$ cat src/rtl/rx_frame_dec_if.sv
// rx_frame_dec_if -- byte-receive and decoded-frame bundle for rx_frame_dec.
//   master : the side that supplies bytes and consumes frames (dispatcher side)
//   slave  : the decoder itself
//   rx_vld/rx_data        one-cycle byte strobe and byte
//   frm_data/frm_vld      decoded payload and its one-cycle update pulse
//   frm_err/err_code      one-cycle abort pulse and its cause
//   cnt_ok/cnt_err        saturating good/aborted frame counters
`timescale 1ns/1ps
interface rx_frame_dec_if #(
  parameter int NBYTE  = 4,
  parameter int STAT_W = 16
);
  logic                 rx_vld;
  logic [7:0]           rx_data;
  logic [NBYTE*8-1:0]   frm_data;
  logic                 frm_vld;
  logic                 frm_err;
  logic [1:0]           err_code;
  logic [STAT_W-1:0]    cnt_ok;
  logic [STAT_W-1:0]    cnt_err;

  modport master (
    output rx_vld, rx_data,
    input  frm_data, frm_vld, frm_err, err_code, cnt_ok, cnt_err
  );

  modport slave (
    input  rx_vld, rx_data,
    output frm_data, frm_vld, frm_err, err_code, cnt_ok, cnt_err
  );
endinterface

$ cat src/rtl/rx_frame_dec.sv
// rx_frame_dec -- hunts for a header byte, gathers NBYTE payload bytes into a
// flat word (first byte in the top bits) and reports good/aborted frames.
// Optional trailing checksum (8-bit sum of the payload) is compiled in with
// the macro RX_FRAME_CHKSUM_EN; without it the last payload byte completes
// the frame.
// Ports:
//   clk_sys  system clock
//   rst      synchronous, active-high reset
//   bus      rx_frame_dec_if.slave (rx_vld, rx_data in; frm_data, frm_vld,
//            frm_err, err_code, cnt_ok, cnt_err out; all outputs registered)
// err_code: 2'b01 inter-byte timeout, 2'b10 checksum mismatch.
`timescale 1ns/1ps
module rx_frame_dec #(
  parameter int         NBYTE   = 4,
  parameter logic [7:0] HDR     = 8'hA5,
  parameter int         TIMEOUT = 100000,
  parameter int         CNT_W   = 20,
  parameter int         STAT_W  = 16
) (
  input  logic           clk_sys,
  input  logic           rst,
  rx_frame_dec_if.slave  bus
);

  localparam int                IDX_W    = (NBYTE > 1) ? $clog2(NBYTE) : 1;
  localparam logic [IDX_W-1:0]  IDX_LAST = IDX_W'(NBYTE - 1);
  localparam logic [CNT_W-1:0]  TMO_LAST = CNT_W'(TIMEOUT - 1);
  localparam logic [STAT_W-1:0] CNT_MAX  = {STAT_W{1'b1}};

  typedef enum logic [2:0] {
    S_IDLE = 3'd0,
    S_PAY  = 3'd1,
`ifdef RX_FRAME_CHKSUM_EN
    S_CHK  = 3'd2,
`endif
    S_DONE = 3'd3,
    S_FAIL = 3'd4
  } state_t;

  state_t               state_r, state_nxt_s;
  logic [IDX_W-1:0]     idx_r, idx_nxt_s;
  logic [CNT_W-1:0]     tmr_r, tmr_nxt_s;
  logic [NBYTE*8-1:0]   shadow_r, shadow_nxt_s;
  logic [1:0]           err_code_nxt_s;
`ifdef RX_FRAME_CHKSUM_EN
  logic [7:0]           sum_r, sum_nxt_s;
`endif

  logic [NBYTE*8-1:0]   frm_data_r;
  logic                 frm_vld_r;
  logic                 frm_err_r;
  logic [1:0]           err_code_r;
  logic [STAT_W-1:0]    cnt_ok_r;
  logic [STAT_W-1:0]    cnt_err_r;

  // State register.
  always_ff @(posedge clk_sys) begin
    if (rst) begin
      state_r <= S_IDLE;
    end else begin
      state_r <= state_nxt_s;
    end
  end

  // Next-state and datapath update decode.
  always_comb begin
    state_nxt_s    = state_r;
    idx_nxt_s      = idx_r;
    tmr_nxt_s      = tmr_r;
    shadow_nxt_s   = shadow_r;
    err_code_nxt_s = 2'b00;
`ifdef RX_FRAME_CHKSUM_EN
    sum_nxt_s      = sum_r;
`endif
    case (state_r)
      S_IDLE: begin
        if (bus.rx_vld && (bus.rx_data == HDR)) begin
          state_nxt_s = S_PAY;
          idx_nxt_s   = {IDX_W{1'b0}};
          tmr_nxt_s   = {CNT_W{1'b0}};
`ifdef RX_FRAME_CHKSUM_EN
          sum_nxt_s   = 8'h00;
`endif
        end else begin
          state_nxt_s = S_IDLE;
        end
      end
      S_PAY: begin
        // A header value here is ordinary payload; a byte always beats expiry.
        if (bus.rx_vld) begin
          shadow_nxt_s = {shadow_r[NBYTE*8-9:0], bus.rx_data};
          idx_nxt_s    = idx_r + IDX_W'(1);
          tmr_nxt_s    = {CNT_W{1'b0}};
`ifdef RX_FRAME_CHKSUM_EN
          sum_nxt_s    = sum_r + bus.rx_data;
`endif
          if (idx_r == IDX_LAST) begin
`ifdef RX_FRAME_CHKSUM_EN
            state_nxt_s = S_CHK;
`else
            state_nxt_s = S_DONE;
`endif
          end else begin
            state_nxt_s = S_PAY;
          end
        end else if (tmr_r == TMO_LAST) begin
          state_nxt_s    = S_FAIL;
          err_code_nxt_s = 2'b01;
        end else begin
          tmr_nxt_s = tmr_r + CNT_W'(1);
        end
      end
`ifdef RX_FRAME_CHKSUM_EN
      S_CHK: begin
        if (bus.rx_vld) begin
          tmr_nxt_s = {CNT_W{1'b0}};
          if (bus.rx_data == sum_r) begin
            state_nxt_s = S_DONE;
          end else begin
            state_nxt_s    = S_FAIL;
            err_code_nxt_s = 2'b10;
          end
        end else if (tmr_r == TMO_LAST) begin
          state_nxt_s    = S_FAIL;
          err_code_nxt_s = 2'b01;
        end else begin
          tmr_nxt_s = tmr_r + CNT_W'(1);
        end
      end
`endif
      // Bytes arriving here are dropped, including a header.
      S_DONE:  state_nxt_s = S_IDLE;
      S_FAIL:  state_nxt_s = S_IDLE;
      default: state_nxt_s = S_IDLE;
    endcase
  end

  // Frame-collection datapath registers.
  always_ff @(posedge clk_sys) begin
    if (rst) begin
      idx_r    <= {IDX_W{1'b0}};
      tmr_r    <= {CNT_W{1'b0}};
      shadow_r <= {(NBYTE*8){1'b0}};
`ifdef RX_FRAME_CHKSUM_EN
      sum_r    <= 8'h00;
`endif
    end else begin
      idx_r    <= idx_nxt_s;
      tmr_r    <= tmr_nxt_s;
      shadow_r <= shadow_nxt_s;
`ifdef RX_FRAME_CHKSUM_EN
      sum_r    <= sum_nxt_s;
`endif
    end
  end

  // Output registers, loaded on entry to S_DONE/S_FAIL so the pulses line up
  // with those states (the cycle after the deciding byte or expiry).
  always_ff @(posedge clk_sys) begin
    if (rst) begin
      frm_data_r <= {(NBYTE*8){1'b0}};
      frm_vld_r  <= 1'b0;
      frm_err_r  <= 1'b0;
      err_code_r <= 2'b00;
      cnt_ok_r   <= {STAT_W{1'b0}};
      cnt_err_r  <= {STAT_W{1'b0}};
    end else begin
      frm_vld_r  <= (state_nxt_s == S_DONE);
      frm_err_r  <= (state_nxt_s == S_FAIL);
      err_code_r <= err_code_nxt_s;
      if (state_nxt_s == S_DONE) begin
        frm_data_r <= shadow_nxt_s;
        if (cnt_ok_r != CNT_MAX) begin
          cnt_ok_r <= cnt_ok_r + STAT_W'(1);
        end else begin
          cnt_ok_r <= cnt_ok_r;
        end
      end else begin
        frm_data_r <= frm_data_r;
        cnt_ok_r   <= cnt_ok_r;
      end
      if ((state_nxt_s == S_FAIL) && (cnt_err_r != CNT_MAX)) begin
        cnt_err_r <= cnt_err_r + STAT_W'(1);
      end else begin
        cnt_err_r <= cnt_err_r;
      end
    end
  end

  assign bus.frm_data = frm_data_r;
  assign bus.frm_vld  = frm_vld_r;
  assign bus.frm_err  = frm_err_r;
  assign bus.err_code = err_code_r;
  assign bus.cnt_ok   = cnt_ok_r;
  assign bus.cnt_err  = cnt_err_r;

endmodule

$ cat src/flat_wrapper.sv
// flat-port wrapper written by rule: the top's interface ports become plain ports
module rx_frame_dec_flat 
#(
  parameter int         NBYTE   = 4,
  parameter logic [7:0] HDR     = 8'hA5,
  parameter int         TIMEOUT = 100000,
  parameter int         CNT_W   = 20,
  parameter int         STAT_W  = 16
)
  (clk_sys, rst, bus_rx_vld, bus_rx_data, bus_frm_data, bus_frm_vld, bus_frm_err, bus_err_code, bus_cnt_ok, bus_cnt_err);
  rx_frame_dec_if #(.NBYTE(NBYTE), .STAT_W(STAT_W)) bus_i ();
  input  logic clk_sys;
  input  logic rst;
  input wire logic [$bits(bus_i.rx_vld)-1:0] bus_rx_vld;
  input wire logic [$bits(bus_i.rx_data)-1:0] bus_rx_data;
  output wire logic [$bits(bus_i.frm_data)-1:0] bus_frm_data;
  output wire logic [$bits(bus_i.frm_vld)-1:0] bus_frm_vld;
  output wire logic [$bits(bus_i.frm_err)-1:0] bus_frm_err;
  output wire logic [$bits(bus_i.err_code)-1:0] bus_err_code;
  output wire logic [$bits(bus_i.cnt_ok)-1:0] bus_cnt_ok;
  output wire logic [$bits(bus_i.cnt_err)-1:0] bus_cnt_err;
  assign bus_i.rx_vld = bus_rx_vld;
  assign bus_i.rx_data = bus_rx_data;
  assign bus_frm_data = bus_i.frm_data;
  assign bus_frm_vld = bus_i.frm_vld;
  assign bus_frm_err = bus_i.frm_err;
  assign bus_err_code = bus_i.err_code;
  assign bus_cnt_ok = bus_i.cnt_ok;
  assign bus_cnt_err = bus_i.cnt_err;
  rx_frame_dec #(.NBYTE(NBYTE), .HDR(HDR), .TIMEOUT(TIMEOUT), .CNT_W(CNT_W), .STAT_W(STAT_W)) u_core (.clk_sys(clk_sys), .rst(rst), .bus(bus_i));
endmodule
$ cat config.mk
export PLATFORM = ihp-sg13g2
export DESIGN_NAME = rx_frame_dec_flat
export DESIGN_NICKNAME = d
export VERILOG_FILES = /design/src/rtl/rx_frame_dec_if.sv /design/src/rtl/rx_frame_dec.sv /design/src/flat_wrapper.sv
export SDC_FILE = /design/constraint.sdc
export NUM_CORES = 1
export LEC_CHECK = 0
export BUFFER_PORTS_ARGS = -buffer_cell sg13g2_buf_2
export CORE_MARGIN = 18
export CORE_UTILIZATION = 55
export DETAILED_ROUTE_END_ITERATION = 16
export GPL_TIMING_DRIVEN = 0
export HOLD_SLACK_MARGIN = 0.06
export PLACE_DENSITY = 0.79
export SLEW_MARGIN = 15
export SYNTH_ARGS = -nofsm -noshare
export SYNTH_HDL_FRONTEND = slang
export SYNTH_SLANG_ARGS = --single-unit
$ cat constraint.sdc
create_clock -name clk_sys -period 3 [get_ports clk_sys]
set_input_delay 0.45 -clock clk_sys [delete_from_list [all_inputs] [get_ports clk_sys]]
set_output_delay 0.45 -clock clk_sys [all_outputs]
set_load 0.05 [all_outputs]
$ cat ihp-sg13g2_excerpts/config.mk
# Some lines of ihp-sg13g2/config.mk
# A value set with ?= is a default, which the design's own settings replace.
export DONT_USE_CELLS += \
sg13g2_lgcp_1 \
sg13g2_sighold \
sg13g2_slgcp_1 \
sg13g2_dfrbp_2
export IO_PLACER_V ?= Metal2
export IO_PLACER_H ?= Metal3
export CORE_MARGIN ?= 17.5
export PLACE_DENSITY ?= 0.65
export MIN_ROUTING_LAYER    ?= Metal2
export MAX_ROUTING_LAYER    ?= Metal5
$ cat ihp-sg13g2_excerpts/tech.lef
# Some lines of ihp-sg13g2/lef/sg13g2_tech.lef
LAYER Metal2
  TYPE ROUTING ;
  DIRECTION VERTICAL ;
  PITCH 0.48 ;
  WIDTH 0.20 ;
END Metal2
LAYER Metal3
  TYPE ROUTING ;
  DIRECTION HORIZONTAL ;
  PITCH 0.42 ;
  WIDTH 0.20 ;
END Metal3
LAYER Metal4
  TYPE ROUTING ;
  DIRECTION VERTICAL ;
  PITCH 0.48 ;
  WIDTH 0.20 ;
END Metal4
LAYER Metal5
  TYPE ROUTING ;
  DIRECTION HORIZONTAL ;
  PITCH 0.42 ;
  WIDTH 0.20 ;
END Metal5
# Some lines of ihp-sg13g2/lef/sg13g2_stdcell.lef
SITE CoreSite
  CLASS CORE ;
  SIZE 0.48 BY 3.78 ;
END CoreSite
$ cat ihp-sg13g2_excerpts/setRC.tcl
# Some lines of ihp-sg13g2/setRC.tcl
# kohm/um and pF/um, for estimates until the routed wires are extracted.
set_layer_rc -layer Metal2 -resistance 2.53519E-03 -capacitance 1.69121E-04
set_layer_rc -layer Metal3 -resistance 1.54329E-03 -capacitance 1.82832E-04
set_layer_rc -layer Metal4 -resistance 6.31424E-04 -capacitance 1.66454E-04
set_layer_rc -layer Metal5 -resistance 6.84051E-04 -capacitance 8.57431E-05
set_wire_rc -signal -resistance 2.07259E-03 -capacitance 1.73072E-04
set_wire_rc -clock -resistance 2.48603E-03 -capacitance 1.44812E-04
$ cat ihp-sg13g2_excerpts/cells.lib
/* Parts of the Liberty data used for synthesis and timing (excerpt, values as in the source). It
   holds, for a selection of cell families, the type with the most instances after synthesis (run
   1). It also covers part of the worst setup path after synthesis (run 1). Some of that path's arcs
   have their delay table, with only the index points near the path's slews and loads. Where several
   tables fit an arc's edges, the slowest sets its delay; tables that set no delay on this path are
   left out. Other cells, attributes and tables are omitted. */
/* ihp-sg13g2/lib/sg13g2_stdcell_typ_1p20V_25C.lib */
library (sg13g2_stdcell_typ_1p20V_25C) {
  delay_model : table_lookup;
  capacitive_load_unit (1,pf);
  leakage_power_unit : "1pW";
  time_unit : "1ns";
  voltage_unit : "1V";
  input_threshold_pct_fall : 50;
  input_threshold_pct_rise : 50;
  nom_temperature : 25;
  nom_voltage : 1.2;
  output_threshold_pct_fall : 50;
  output_threshold_pct_rise : 50;
  slew_lower_threshold_pct_fall : 20;
  slew_lower_threshold_pct_rise : 20;
  slew_upper_threshold_pct_fall : 80;
  slew_upper_threshold_pct_rise : 80;
  operating_conditions (sg13g2_stdcell_typ_1p20V_25C) {
    process : 1;
    temperature : 25;
    voltage : 1.2;
  }
  lu_table_template (TIMING_DELAY_7x7ds1) {
    variable_1 : input_net_transition;
    variable_2 : total_output_net_capacitance;
  }
  cell (sg13g2_a21oi_1) {
    area : 9.072;
    cell_leakage_power : 114.477;
    pin (Y) {
      direction : "output";
      function : "!((A1*A2)+B1)";
    }
    pin (A1) {
      direction : "input";
      capacitance : 0.00301392;
      rise_capacitance : 0.00298592;
      fall_capacitance : 0.00304192;
    }
    pin (A2) {
      direction : "input";
      capacitance : 0.00304949;
      rise_capacitance : 0.00309582;
      fall_capacitance : 0.00300316;
    }
    pin (B1) {
      direction : "input";
      capacitance : 0.00287829;
      rise_capacitance : 0.0029488;
      fall_capacitance : 0.00280779;
    }
  }
  cell (sg13g2_buf_1) {
    area : 7.2576;
    cell_leakage_power : 110.317;
    pin (X) {
      direction : "output";
      function : "A";
    }
    pin (A) {
      direction : "input";
      capacitance : 0.00226339;
      rise_capacitance : 0.00229273;
      fall_capacitance : 0.00223405;
    }
  }
  cell (sg13g2_buf_4) {
    area : 14.5152;
    pin (X) {
      direction : "output";
      function : "A";
      timing () {
        related_pin : "A";
        timing_sense : positive_unate;
        timing_type : combinational;
        cell_fall (TIMING_DELAY_7x7ds1) {
          index_1 ("0.0186, 0.0966");
          index_2 ("0.001, 0.0936");
          values ( \
            "0.0624446, 0.126646", \
            "0.0998451, 0.165055" \
          );
        }
      }
    }
    pin (A) {
      direction : "input";
      capacitance : 0.00370215;
      rise_capacitance : 0.0038592;
      fall_capacitance : 0.00354511;
    }
  }
  cell (sg13g2_buf_8) {
    area : 23.5872;
    pin (X) {
      direction : "output";
      function : "A";
      timing () {
        related_pin : "A";
        timing_sense : positive_unate;
        timing_type : combinational;
        cell_fall (TIMING_DELAY_7x7ds1) {
          index_1 ("0.0186, 0.0966");
          index_2 ("0.001, 0.1872");
          values ( \
            "0.0630408, 0.128584", \
            "0.100198, 0.166951" \
          );
        }
      }
    }
    pin (A) {
      direction : "input";
      capacitance : 0.00856578;
      rise_capacitance : 0.00870885;
      fall_capacitance : 0.00842272;
    }
  }
  cell (sg13g2_dfrbpq_1) {
    area : 48.9888;
    cell_leakage_power : 510.516;
    pin (Q) {
      direction : "output";
      function : "IQ";
    }
    pin (CLK) {
      direction : "input";
      capacitance : 0.00276968;
      rise_capacitance : 0.00296935;
      fall_capacitance : 0.00253673;
    }
    pin (D) {
      direction : "input";
      capacitance : 0.00141962;
      rise_capacitance : 0.00140953;
      fall_capacitance : 0.00142972;
    }
    pin (RESET_B) {
      direction : "input";
      capacitance : 0.00508666;
      rise_capacitance : 0.00509659;
      fall_capacitance : 0.00507838;
    }
    ff (IQ,IQN) {
      clear : "RESET_B'";
      clocked_on : "CLK";
      next_state : "D";
    }
  }
  cell (sg13g2_mux2_1) {
    area : 18.144;
    pin (X) {
      direction : "output";
      function : "(!S*A0)+(S*A1)";
      timing () {
        related_pin : "S";
        timing_sense : negative_unate;
        timing_type : combinational;
        when : "(A0 * !A1)";
        cell_fall (TIMING_DELAY_7x7ds1) {
          index_1 ("0.0186, 0.0966, 0.174");
          index_2 ("0.001, 0.0234");
          values ( \
            "0.138607, 0.204684", \
            "0.171992, 0.237997", \
            "0.193266, 0.259153" \
          );
        }
      }
    }
    pin (A0) {
      direction : "input";
      capacitance : 0.00278055;
      rise_capacitance : 0.00282301;
      fall_capacitance : 0.00273808;
    }
    pin (A1) {
      direction : "input";
      capacitance : 0.00288461;
      rise_capacitance : 0.0029269;
      fall_capacitance : 0.00284232;
    }
    pin (S) {
      direction : "input";
      capacitance : 0.00505031;
      rise_capacitance : 0.00509659;
      fall_capacitance : 0.00500403;
    }
  }
  cell (sg13g2_nand2_1) {
    area : 7.2576;
    cell_leakage_power : 81.2456;
    pin (Y) {
      direction : "output";
      function : "!(A*B)";
    }
    pin (A) {
      direction : "input";
      capacitance : 0.00288593;
      rise_capacitance : 0.00292764;
      fall_capacitance : 0.00284422;
    }
    pin (B) {
      direction : "input";
      capacitance : 0.00297812;
      rise_capacitance : 0.00309603;
      fall_capacitance : 0.0028602;
    }
  }
  cell (sg13g2_nand4_1) {
    area : 10.8864;
    pin (Y) {
      direction : "output";
      function : "!(A*B*C*D)";
      timing () {
        related_pin : "D";
        timing_sense : negative_unate;
        timing_type : combinational;
        cell_fall (TIMING_DELAY_7x7ds1) {
          index_1 ("0.174, 0.3294");
          index_2 ("0.001, 0.0234");
          values ( \
            "0.1265, 0.313436", \
            "0.15249, 0.354015" \
          );
        }
      }
    }
    pin (A) {
      direction : "input";
      capacitance : 0.00287103;
      rise_capacitance : 0.00290247;
      fall_capacitance : 0.00283958;
    }
    pin (B) {
      direction : "input";
      capacitance : 0.00301034;
      rise_capacitance : 0.00310698;
      fall_capacitance : 0.00291369;
    }
    pin (C) {
      direction : "input";
      capacitance : 0.00302907;
      rise_capacitance : 0.00313842;
      fall_capacitance : 0.00291972;
    }
    pin (D) {
      direction : "input";
      capacitance : 0.00299934;
      rise_capacitance : 0.00312127;
      fall_capacitance : 0.00287742;
    }
  }
  cell (sg13g2_nor3_1) {
    area : 9.072;
    cell_leakage_power : 95.0841;
    pin (Y) {
      direction : "output";
      function : "!(A+B+C)";
    }
    pin (A) {
      direction : "input";
      capacitance : 0.00301098;
      rise_capacitance : 0.00297013;
      fall_capacitance : 0.00305182;
    }
    pin (B) {
      direction : "input";
      capacitance : 0.00302226;
      rise_capacitance : 0.00301265;
      fall_capacitance : 0.00303188;
    }
    pin (C) {
      direction : "input";
      capacitance : 0.00289876;
      rise_capacitance : 0.00297618;
      fall_capacitance : 0.00282134;
    }
  }
  cell (sg13g2_nor4_1) {
    area : 10.8864;
    pin (Y) {
      direction : "output";
      function : "!(A+B+C+D)";
      timing () {
        related_pin : "C";
        timing_sense : negative_unate;
        timing_type : combinational;
        cell_rise (TIMING_DELAY_7x7ds1) {
          index_1 ("0.0186, 0.0966");
          index_2 ("0.001, 0.0234, 0.039");
          values ( \
            "0.0976314, 0.364548, 0.54786", \
            "0.121566, 0.390387, 0.574334" \
          );
        }
      }
    }
    pin (A) {
      direction : "input";
      capacitance : 0.00298675;
      rise_capacitance : 0.0029524;
      fall_capacitance : 0.00302109;
    }
    pin (B) {
      direction : "input";
      capacitance : 0.003003;
      rise_capacitance : 0.00299387;
      fall_capacitance : 0.00301212;
    }
    pin (C) {
      direction : "input";
      capacitance : 0.00297233;
      rise_capacitance : 0.00298617;
      fall_capacitance : 0.00295848;
    }
    pin (D) {
      direction : "input";
      capacitance : 0.00283259;
      rise_capacitance : 0.00292446;
      fall_capacitance : 0.00274073;
    }
  }
  cell (sg13g2_nor4_2) {
    area : 21.7728;
    pin (Y) {
      direction : "output";
      function : "!(A+B+C+D)";
      timing () {
        related_pin : "D";
        timing_sense : negative_unate;
        timing_type : combinational;
        cell_rise (TIMING_DELAY_7x7ds1) {
          index_1 ("0.0186, 0.0966");
          index_2 ("0.001, 0.0468");
          values ( \
            "0.0622659, 0.339914", \
            "0.0865372, 0.365531" \
          );
        }
      }
    }
    pin (A) {
      direction : "input";
      capacitance : 0.00575888;
      rise_capacitance : 0.00569235;
      fall_capacitance : 0.0058254;
    }
    pin (B) {
      direction : "input";
      capacitance : 0.00571716;
      rise_capacitance : 0.00569981;
      fall_capacitance : 0.0057345;
    }
    pin (C) {
      direction : "input";
      capacitance : 0.00567206;
      rise_capacitance : 0.00570015;
      fall_capacitance : 0.00564397;
    }
    pin (D) {
      direction : "input";
      capacitance : 0.00553397;
      rise_capacitance : 0.00571868;
      fall_capacitance : 0.00534926;
    }
  }
}
# [Use of the excerpt's cells after synthesis (run 1)]
[synth_cell_usage] cell="nand2_1" count=131 total_area_um2=950.7
[synth_cell_usage] cell="dfrbpq_1" count=114 total_area_um2=5584.7
[synth_cell_usage] cell="a21oi_1" count=77 total_area_um2=698.5
[synth_cell_usage] cell="nor3_1" count=50 total_area_um2=453.6
[synth_cell_usage] cell="buf_1" count=44 total_area_um2=319.3
[synth_cell_usage] cell="mux2_1" count=27 total_area_um2=489.9
[synth_cell_usage] cell="nand4_1" count=16 total_area_um2=174.2
[synth_cell_usage] cell="nor4_1" count=12 total_area_um2=130.6
[synth_cell_usage] cell="nor4_2" count=4 total_area_um2=87.1
[synth_cell_usage] cell="buf_4" count=3 total_area_um2=43.5
[synth_cell_usage] cell="buf_8" count=2 total_area_um2=47.2
[synth_cell_usage] cell="other types (21)" count=175 total_area_um2=1629.3
[synth_cell_usage] cell="total" count=655 total_area_um2=10608.7

# [Worst setup path after synthesis (run 1), arc by arc]
# No wires, ideal clock.
[synth_path_start] path_type="in2reg" port_arrival_ns=0.4500
[synth_arcs] cell="buf_4" pins="A -> X" edge_in_out="fall -> fall" in_slew_ns=0.0000 fanout=8 load_pF=0.0272 cell_delay_ns=0.0716
[synth_arcs] cell="nor4_2" pins="D -> Y" edge_in_out="fall -> rise" in_slew_ns=0.0349 fanout=5 load_pF=0.0147 cell_delay_ns=0.1507
[synth_arcs] cell="nand4_1" pins="D -> Y" edge_in_out="rise -> fall" in_slew_ns=0.1939 fanout=1 load_pF=0.0036 cell_delay_ns=0.1513
[synth_arcs] cell="buf_4" pins="A -> X" edge_in_out="fall -> fall" in_slew_ns=0.0897 fanout=4 load_pF=0.0174 cell_delay_ns=0.1081
[synth_arcs] cell="buf_8" pins="A -> X" edge_in_out="fall -> fall" in_slew_ns=0.0306 fanout=10 load_pF=0.0298 cell_delay_ns=0.0790
[synth_arcs] cell="nor4_1" pins="C -> Y" edge_in_out="fall -> rise" in_slew_ns=0.0271 fanout=1 load_pF=0.0051 cell_delay_ns=0.1491
[synth_arcs] cell="mux2_1" pins="S -> X" edge_in_out="rise -> fall" in_slew_ns=0.1497 fanout=1 load_pF=0.0014 cell_delay_ns=0.1878
[synth_path_end] arrival_time_ns=1.3476 t_required_ns=2.8780 slack_ns=1.5305

==> results of run 1 <==
-- cells in the mapped netlist (2+ instances only) --
library cell / number
mux2_1: 27
nor3_2: 4
nor4_2: 4
nor3_1: 50
a21oi_1: 77
or2_1: 3
inv_1: 29
nor4_1: 12
a22oi_1: 2
nand3b_1: 6
nand4_1: 16
nor2b_1: 17
buf_2: 7
and4_1: 14
o21ai_1: 14
nand3_1: 15
buf_1: 44
buf_4: 3
nor2_1: 32
and2_1: 10
nand2_1: 131
buf_8: 2
dfrbpq_1: 114
a221oi_1: 4
or3_1: 11
-- flip-flops by register name, indices dropped and copies added (netlist names) --
signal,count
u_core.bus.frm_data,32
u_core.shadow_r,24
u_core.tmr_r,20
u_core.bus.cnt_err,16
u_core.bus.cnt_ok,16
u_core.state_r,3
u_core.idx_r,2
u_core.bus.err_code,1
-- final cells by class --
cell class              instances  area share [%]
inverters                      29            1.19
tie cells                     115            6.29
flip-flops and latches        114            42.1
clock buffers                  49            6.45
clock inverters                14           0.574
repair buffers                107            6.88
multi-input cells             454            33.0
plain buffers                  56            3.57
-- worst paths after layout --
check	slack (ps)	end	startpoint
max reg2reg	1370	u_core.bus.frm_data[8]	u_core.state_r[2]
min	210	u_core.bus.frm_data[6]	bus_rx_data[6]
max	1370	u_core.bus.frm_data[8]	u_core.state_r[2]
min reg2reg	290	u_core.bus.frm_data[20]	u_core.bus.frm_data[20]
-- tightest hold or removal path, stage by stage --
cell	delay [ps]
buf_2	70
nand2_1	30
a21oi_1	50
-- cell families (layout without fill, tap and decap cells) --
kind of cell	after synthesis	count (layout)	synth area share, %
compound gates	97	97	8.53
xor+xnor	1	1	0.137
buf+inv	85	255	5.95
flops	114	114	52.6
mux	27	27	4.62
other cells	2	115	0.137
simple gates	329	329	28.0
-- power by group through the flow --
stage	combinational [W]	clock [W]	sequential (W)
after global placement	0.0000616	0	0.00208
after CTS	0.0000679	0.00128	0.00206
after floorplan	0.0000406	0	0.00208
after global routing	0.0000796	0.00137	0.00206
after detailed placement	0.0000675	0	0.00208
final	0.0000711	0.00127	0.00206
-- stage by stage --
stage,area [µm²],hold WS (ps),worst slack (ps),util (%)
after global routing,13300,184,1230,70.6
after floorplan,11400,273,1530,-
after global placement,12100,284,1340,64.4
final,13300,214,1370,70.6
after detailed placement,12300,284,1200,65.6
after CTS,13300,195,1380,70.6
-- per-layer routing --
metal   track usage [%]  part of all wire (%)
Metal2             24.7                    54
Metal3             14.6                    43
Metal4            0.193                   3.0
Metal5                0                  0.13
==> results.yml, run 1 <==
sta:
  timing.final.crit_share_pct: 54.2
  drv_fanout: 1
  maxSlewHeadroom_pct: 87.1
  fin_setup_tns_ps: 0
  report.final.hold_viol_count: 0
  clock-skew-final_ps: 8.83
  setup-violations-final: 0
  timing.fmax_mhz: 615
  slew_violations: 0
  min_period_ps: 1630
  rsz0062_at_grt: "false"
  worst-slew-pin-transition_ps: 324
die:
  num_rows: 36
  ios: 79
  taps: 0
  die_h_um: 175
  core_area_um2: 18800
  dieArea_um2: 30600
  start_util_pct: 56.4
  die_w_um: 175
critical_path:
  path_depth: 8
  cp_slowest_cell: "nand4_1"
  critical_path.top_delay_family: "simple AND/OR/NAND/NOR gates"
  critPathCaptureType: "flop"
  max_stage_delay_ps: 280
  startpoint_type: "flop"
  critPathArrivalTime_ps: 1930
  path_cells: "nor2_2 -> nand4_1 -> nor2_1 -> buf_1 -> buf_2 -> buf_1 -> nand2_1 -> a21oi_1"
  critPathBufInv: 3
  cp.required_ps: 3300
  setup.worst_path.class: "flop to flop"
  cpMostUsedCell: "buf_1"
  crit_fanout: 8
  r2r_cells: 8
pwr:
  p_clk_share_pct: 37.4
  switchingPower_w: 0.000526
  switching_share_pct: 15.5
  p_leak_nw: 405
  p_seq_share_pct: 60.5
  combinationalPowerShare_pct: 2.1
  p_int_w: 0.00288
  ir_drop_v: 0.00398
  p_total_w: 0.00340
  powerDensity_nw_per_um2: 256
logic_synthesis:
  synth_top_area_share_pct: 52.6
  synth_area_per_cell_um2: 16.2
  ys.flop_type: "dfrbpq_1"
  syn_area_um2: 10600
  synth_top_cell_by_area: "dfrbpq_1"
  synth_cell_type_count: 32
  synthCells: 655
  synth-seq-cells: 114
  synth.top_cells.by_area: "dfrbpq_1 53%, nand2_1 9.0%, a21oi_1 6.6%"
  ys_warn_count: 1
  synth_seq_area_share_pct: 52.6
route:
  wl_metal3_um: 9260
  detail_route.vias_per_cell: 5.63
  route.detailed.drc: 0
  num_vias: 5284
  wirelength_um: 21400
  drt-metal2-wl_um: 11500
  routedWlPerCell_um: 22.8
  drt-initial-drc-count: 260
  metal4_length_um: 635
  drtPass1Iterations: 4
  postRouteAntennaNets: 0
cts:
  cts_tree: "built"
  clkSinkCount: 114
  clock_latency_ps: 430
  cts_resized: 0
  path_clk_slew_ps: 40
  cts_made_buffers: 49
  cts_setup_buffers: 0
  ctsRootBufferMaster: "buf_4"
  cts_max_level: 5
  cts_buffer_depth: 3
  cts_hold_buffers: 0
final_layout:
  syn_to_final_growth_pct: 25.1
  diodes: 0
  stdcell_count: 938
  drive_gt1_share_pct: 15.5
  regArea_um2: 5580
  layout_commonest_cell: "nand2_1"
  multiInputGateArea_um2: 4380
  final_cell_mix: "131 x nand2_1, 114 x dfrbpq_1, 114 x tiehi"
  n_fill_cell: 918
  nets: 937
place:
  gp_congestion: 0.536
  dp.cells: 875
  hpwl_um: 16300
  portBuffers: 75
global_routing:
  grt_pass1_vias: 5346
  grt_pass1_wl_um: 34200
  grt_usage_pct: 9.56
  antenna_found_initial: 0
  grt_max_degree: 17
  gr-total-overflow: 0
outcome:
  violations: "fanout limit"
  status: "complete, but fails checks"
min_path:
  min_path_type: "input port to flop"
  hold_depth: 3
flow_run:
  max_cap_viol_count: 0
No activity file was read; power rests on OpenSTA's default activity.
==> run 2: changes to the inputs <==
--- a/config.mk
+++ b/config.mk
@@ -7,11 +7,11 @@
 export LEC_CHECK = 0
 export BUFFER_PORTS_ARGS = -buffer_cell sg13g2_buf_2
 export CORE_MARGIN = 18
-export CORE_UTILIZATION = 55
+export CORE_UTILIZATION = 52
 export DETAILED_ROUTE_END_ITERATION = 16
 export GPL_TIMING_DRIVEN = 0
 export HOLD_SLACK_MARGIN = 0.06
-export PLACE_DENSITY = 0.79
+export PLACE_DENSITY = 0.78
 export SLEW_MARGIN = 15
 export SYNTH_ARGS = -nofsm -noshare
 export SYNTH_HDL_FRONTEND = slang
==> constraint.sdc (replaced) <==
create_clock -name clk_sys -period 1.4 [get_ports clk_sys]
set_input_delay 0.21 -clock clk_sys [delete_from_list [all_inputs] [get_ports clk_sys]]
set_output_delay 0.21 -clock clk_sys [all_outputs]
set_load 0.05 [all_outputs]
==> run 2 against run 1 <==
Effect of this change: critical path type unchanged; clock skew decreased by 1.2 ps; wire length up 11%; fmax up 13%; clock power grew to 3.7 times the previous value; non-clock buffer count rose by 35; sequential power increased by 120%; the flow finishes with violations (fanout limit, setup timing); utilization up 2.5 points.
==> results.yml, run 2 (synthesized netlist as in run 1, its figures left out) <==
pwr:
  p_clk_share_pct: 50.7
  p_leak_nw: 442
  switchingPower_w: 0.00145
  combinationalPowerShare_pct: 1.9
  powerDensity_nw_per_um2: 641
  p_int_w: 0.00788
  p_seq_share_pct: 47.5
  ir_drop_v: 0.00991
  switching_share_pct: 15.5
route:
  detail_route.vias_per_cell: 5.71
  drtPass1Iterations: 4
  wirelength_um: 23700
  drt-metal2-wl_um: 12800
  drt-initial-drc-count: 282
  num_vias: 5559
  maxUsedRoutingLayer: "Metal4"
  route.detailed.drc: 0
  metal4_length_um: 1120
  postRouteAntennaNets: 0
  routedWlPerCell_um: 24.4
  wl_metal3_um: 9840
place:
  hpwl_um: 16500
  portBuffers: 75
  placedInstanceArea_um2: 12300
  gp_congestion: 0.506
  dp.cells: 875
  post-place-ws_ps: -194
global_routing:
  gr-total-overflow: 0
  grt_pass1_wl_um: 36100
  grt_pass1_vias: 5464
  grt_max_degree: 17
  antenna_found_initial: 0
  grt_usage_pct: 9.84
die:
  ios: 79
  die_w_um: 179
  start_util_pct: 53.2
  num_rows: 37
  taps: 0
  core_area_um2: 19900
  dieArea_um2: 32000
  die_h_um: 179
final_layout:
  layout_commonest_cell: "nand2_1"
  final_cell_mix: "131 x nand2_1, 114 x tiehi, 106 x dfrbpq_1"
  final_area_um2: 14600
  final_util_pct: 73.0
  diodes: 0
  largest_reg_flops: 32
  syn_to_final_growth_pct: 37.2
  drive_gt1_share_pct: 20.9
  nets: 972
  stdcell_count: 973
  n_fill_cell: 862
sta:
  worst_slack_ps: -42.1
  report.final.hold_viol_count: 0
  timing.final.crit_share_pct: 103
  worst-slew-pin-transition_ps: 254
  holdWs_ps: 206
  rsz0062_at_grt: "true"
  timing.fmax_mhz: 693
  clock-skew-final_ps: 7.65
  slew_violations: 0
  maxSlewHeadroom_pct: 89.9
  min_period_ps: 1440
  setup-violations-final: 7
  drv_fanout: 1
outcome:
  status: "complete, but fails checks"
  violations: "fanout limit, setup timing"
critical_path:
  critPathCaptureType: "flop"
  cp.required_ps: 1650
  crit_fanout: 7
  critPathArrivalTime_ps: 1690
  startpoint_type: "flop"
  setup.worst_path.class: "flop to flop"
cts:
  path_clk_slew_ps: 20
  cts_made_buffers: 49
  clkSinkCount: 114
  cts_buffer_depth: 3
  cts_tree: "built"
  cts_max_level: 5
  ctsRootBufferMaster: "buf_8"
  clock_latency_ps: 370
flow_run:
  max_cap_viol_count: 0
min_path:
  min_path_type: "input port to flop"
run 2: cell type report:
class,count,area (µm²),share of cell area (%)
buffer,54,463,3.18
timing repair buffer,144,1410,9.66
clock inverter,14,76.2,0.523
multi-input combinational,454,4520,31.0
sequential,114,5600,38.5
inverter,29,158,1.08
clock buffer,49,1500,10.3
tie,115,835,5.73
run 2: power groups by stage:
| stage | Clock, W | Sequential (W) | Combinational (W) |
|---|---|---|---|
| finish | 0.00473 | 0.00443 | 0.000174 |
| global route | 0.00493 | 0.00443 | 0.000194 |
| CTS | 0.00476 | 0.00443 | 0.000162 |
| detailed placement | 0 | 0.00446 | 0.000148 |
| global placement | 0 | 0.00446 | 0.000132 |
| floorplan | 0 | 0.00447 | 0.0000869 |
run 2: routing by layer:
metal	global-route usage, %	vias to the layer above
Metal3	14.5	209
Metal4	0.0707	0
Metal5	0	-
Metal1	-	2844
Metal2	26.1	2506
run 2: path summary, 6_finish.rpt:
path	from	endpoint	slack, ps	depth (start not counted)
max	u_core.tmr_r[5]	u_core.bus.cnt_err[12]	-40	8
min	bus_rx_vld	u_core.idx_r[1]	210	4
max reg2reg	u_core.tmr_r[5]	u_core.bus.cnt_err[12]	-40	8
min reg2reg	u_core.bus.frm_data[24]	u_core.bus.frm_data[24]	290	2
run 2: timing repair:
action                                  CTS  global route
pin swaps                                11            22
hold buffers                              8             0
setup buffers                             9            21
endpoints found under the setup margin   56            68
endpoints found under the hold margin    15             0
resized for setup                        26            38
run 2: critical path, stage by stage (launching register included):
cell	delay, ps
dfrbpq_2	200
or4_1	210
nor4_2	120
nand4_1	210
buf_4	140
buf_8	80
buf_16	80
nor3_2	100
mux2_1	180
run 2: metrics by stage:
stage / setup TNS (ps) / power [W]
floorplan: 0 / 0.00455
global placement: -96.0 / 0.00459
detailed placement: -5680 / 0.00461
CTS: -141 / 0.00935
global route: -1210 / 0.00955
finish: -110 / 0.00933
==> run 3: changes to the inputs <==
--- a/config.mk
+++ b/config.mk
@@ -12,6 +12,7 @@
 export GPL_TIMING_DRIVEN = 0
 export HOLD_SLACK_MARGIN = 0.06
 export PLACE_DENSITY = 0.78
+export RECOVER_POWER = 100
 export SLEW_MARGIN = 15
 export SYNTH_ARGS = -nofsm -noshare
 export SYNTH_HDL_FRONTEND = slang
==> run 3 against run 2 <==
Effect of this change: the flow still finishes with violations (fanout limit, setup timing); first-iteration DRC count increased by 7.8%; non-clock buffer count unchanged; fmax grew 0.68%; final cell count stayed put; critical path type unchanged.
==> results.yml, run 3 (synthesized netlist as in run 1, its figures left out) <==
route:
  postRouteAntennaNets: 0
  num_vias: 5611
  detail_route.vias_per_cell: 5.77
  drt-initial-drc-count: 304
  drtPass1Iterations: 4
  routedWlPerCell_um: 24.3
  wirelength_um: 23700
  route.detailed.drc: 0
final_layout:
  final_area_um2: 14400
  largest_reg_flops: 32
  nets: 972
  final_cell_mix: "141 x buf_1, 131 x nand2_1, 114 x tiehi"
  syn_to_final_growth_pct: 36.1
  layout_commonest_cell: "buf_1"
  diodes: 0
  n_fill_cell: 902
  drive_gt1_share_pct: 14.1
global_routing:
  grt_usage_pct: 9.84
  grt_pass1_wl_um: 36100
  grt_max_degree: 17
  grt_pass1_vias: 5464
  antenna_found_initial: 0
  gr-total-overflow: 0
critical_path:
  cp_slowest_cell: "or4_1"
  crit_path_start: "u_core.tmr_r[5]"
  critical_path.top_delay_family: "simple AND/OR/NAND/NOR gates"
  critPathCaptureType: "flop"
  critPathBufInv: 3
  r2r-start: "u_core.tmr_r[5]"
  path_cells: "or4_1 -> nor4_2 -> nand4_1 -> buf_4 -> buf_8 -> buf_16 -> nor3_2 -> mux2_1"
  startpoint_type: "flop"
  cp.required_ps: 1650
  setup.worst_path.class: "flop to flop"
  critPathArrivalTime_ps: 1680
  max_stage_delay_ps: 210
  crit_fanout: 7
pwr:
  p_leak_nw: 439
  combinationalPowerShare_pct: 1.9
  p_int_w: 0.00788
  switching_share_pct: 15.6
  ir_drop_v: 0.00991
  switchingPower_w: 0.00145
  p_seq_share_pct: 47.4
  p_clk_share_pct: 50.7
  powerDensity_nw_per_um2: 646
sta:
  maxSlewHeadroom_pct: 90.0
  holdWs_ps: 205
  timing.final.crit_share_pct: 102
  drv_fanout: 1
  clock-skew-final_ps: 8.30
  report.final.hold_viol_count: 0
  timing.fmax_mhz: 698
  min_period_ps: 1430
  slew_violations: 0
  rsz0062_at_grt: "true"
  worst-slew-pin-transition_ps: 251
  setup-violations-final: 5
  worst_slack_ps: -32.3
die:
  start_util_pct: 53.2
  dieArea_um2: 32000
  ios: 79
  die_h_um: 179
  core_area_um2: 19900
  taps: 0
  die_w_um: 179
  num_rows: 37
place:
  hpwl_um: 16500
  gp_congestion: 0.506
  portBuffers: 75
  placedInstanceArea_um2: 12300
cts:
  cts_tree: "built"
  cts_max_level: 5
  cts_buffer_depth: 3
  clock_latency_ps: 370
  path_clk_slew_ps: 20
  ctsRootBufferMaster: "buf_8"
  clkSinkCount: 114
  cts_made_buffers: 49
outcome:
  violations: "fanout limit, setup timing"
  status: "complete, but fails checks"
min_path:
  min_path_type: "input port to flop"
  min_from: "bus_rx_vld"
flow_run:
  max_cap_viol_count: 0
[run 3: power groups by stage]
stage | Clock (W) | Combinational, W | Sequential [W]
after detailed placement | 0 | 0.000148 | 0.00446
after global routing | 0.00493 | 0.000193 | 0.00443
after global placement | 0 | 0.000132 | 0.00446
after CTS | 0.00476 | 0.000162 | 0.00443
final | 0.00473 | 0.000173 | 0.00443
after floorplan | 0 | 0.0000869 | 0.00447
[run 3: layout make-up]
| cell class | instances | area, µm² | area share [%] |
|---|---|---|---|
| flip-flops and latches | 114 | 5600 | 38.8 |
| multi-input cells | 454 | 4510 | 31.3 |
| clock buffers | 49 | 1500 | 10.4 |
| repair buffers | 144 | 1290 | 8.92 |
| tie cells | 115 | 835 | 5.78 |
| plain buffers | 54 | 463 | 3.20 |
| inverters | 29 | 158 | 1.09 |
| clock inverters | 14 | 76.2 | 0.528 |
[run 3: layer usage]
layer	GRT usage, %	vias up	routed length, µm
Metal5	0	-	0
Metal4	0.0707	0	1120
Metal3	14.5	206	9870
Metal2	26.1	2554	12700
Metal1	-	2851	-
[run 3: worst paths after layout]
path                                           endpoint  slack [ps]  depth (start not counted)
worst max-delay path             u_core.bus.cnt_err[12]         -30                          8
worst min-delay path                    u_core.idx_r[1]         210                          4
worst max register to register   u_core.bus.cnt_err[12]         -30                          8
worst min register to register  u_core.bus.frm_data[24]         290                          2
[run 3: what timing repair did]
item | 4_1_cts | 5_1_grt
hold endpoints to repair | 15 | 0
pin swaps | 11 | 22
hold buffers | 8 | 0
resized for setup | 26 | 38
setup buffers | 9 | 21
setup endpoints to repair | 56 | 68
[run 3: worst min-delay path, delay by kind of cell]
family / cells / cell delay, ps
AND/OR/NAND/NOR: 2 / 150
buffers and inverters: 1 / 90
XOR/XNOR: 1 / 80
[run 3: through the flow]
| stage | worst slack, ps | std cells | power [W] | util [%] | TNS [ps] |
|---|---|---|---|---|---|
| 3_3_place_gp | -51.7 | 843 | 0.00459 | 60.7 | -96.0 |
| 5_1_grt | -102 | 973 | 0.00955 | 72.4 | -2110 |
| 2_1_floorplan | 20.0 | 768 | 0.00455 | - | 0 |
| 6_report | -32.3 | 973 | 0.00933 | 72.4 | -48.9 |
| 3_5_place_dp | -194 | 875 | 0.00461 | 61.9 | -5680 |
| 4_1_cts | -31.9 | 954 | 0.00935 | 71.5 | -141 |
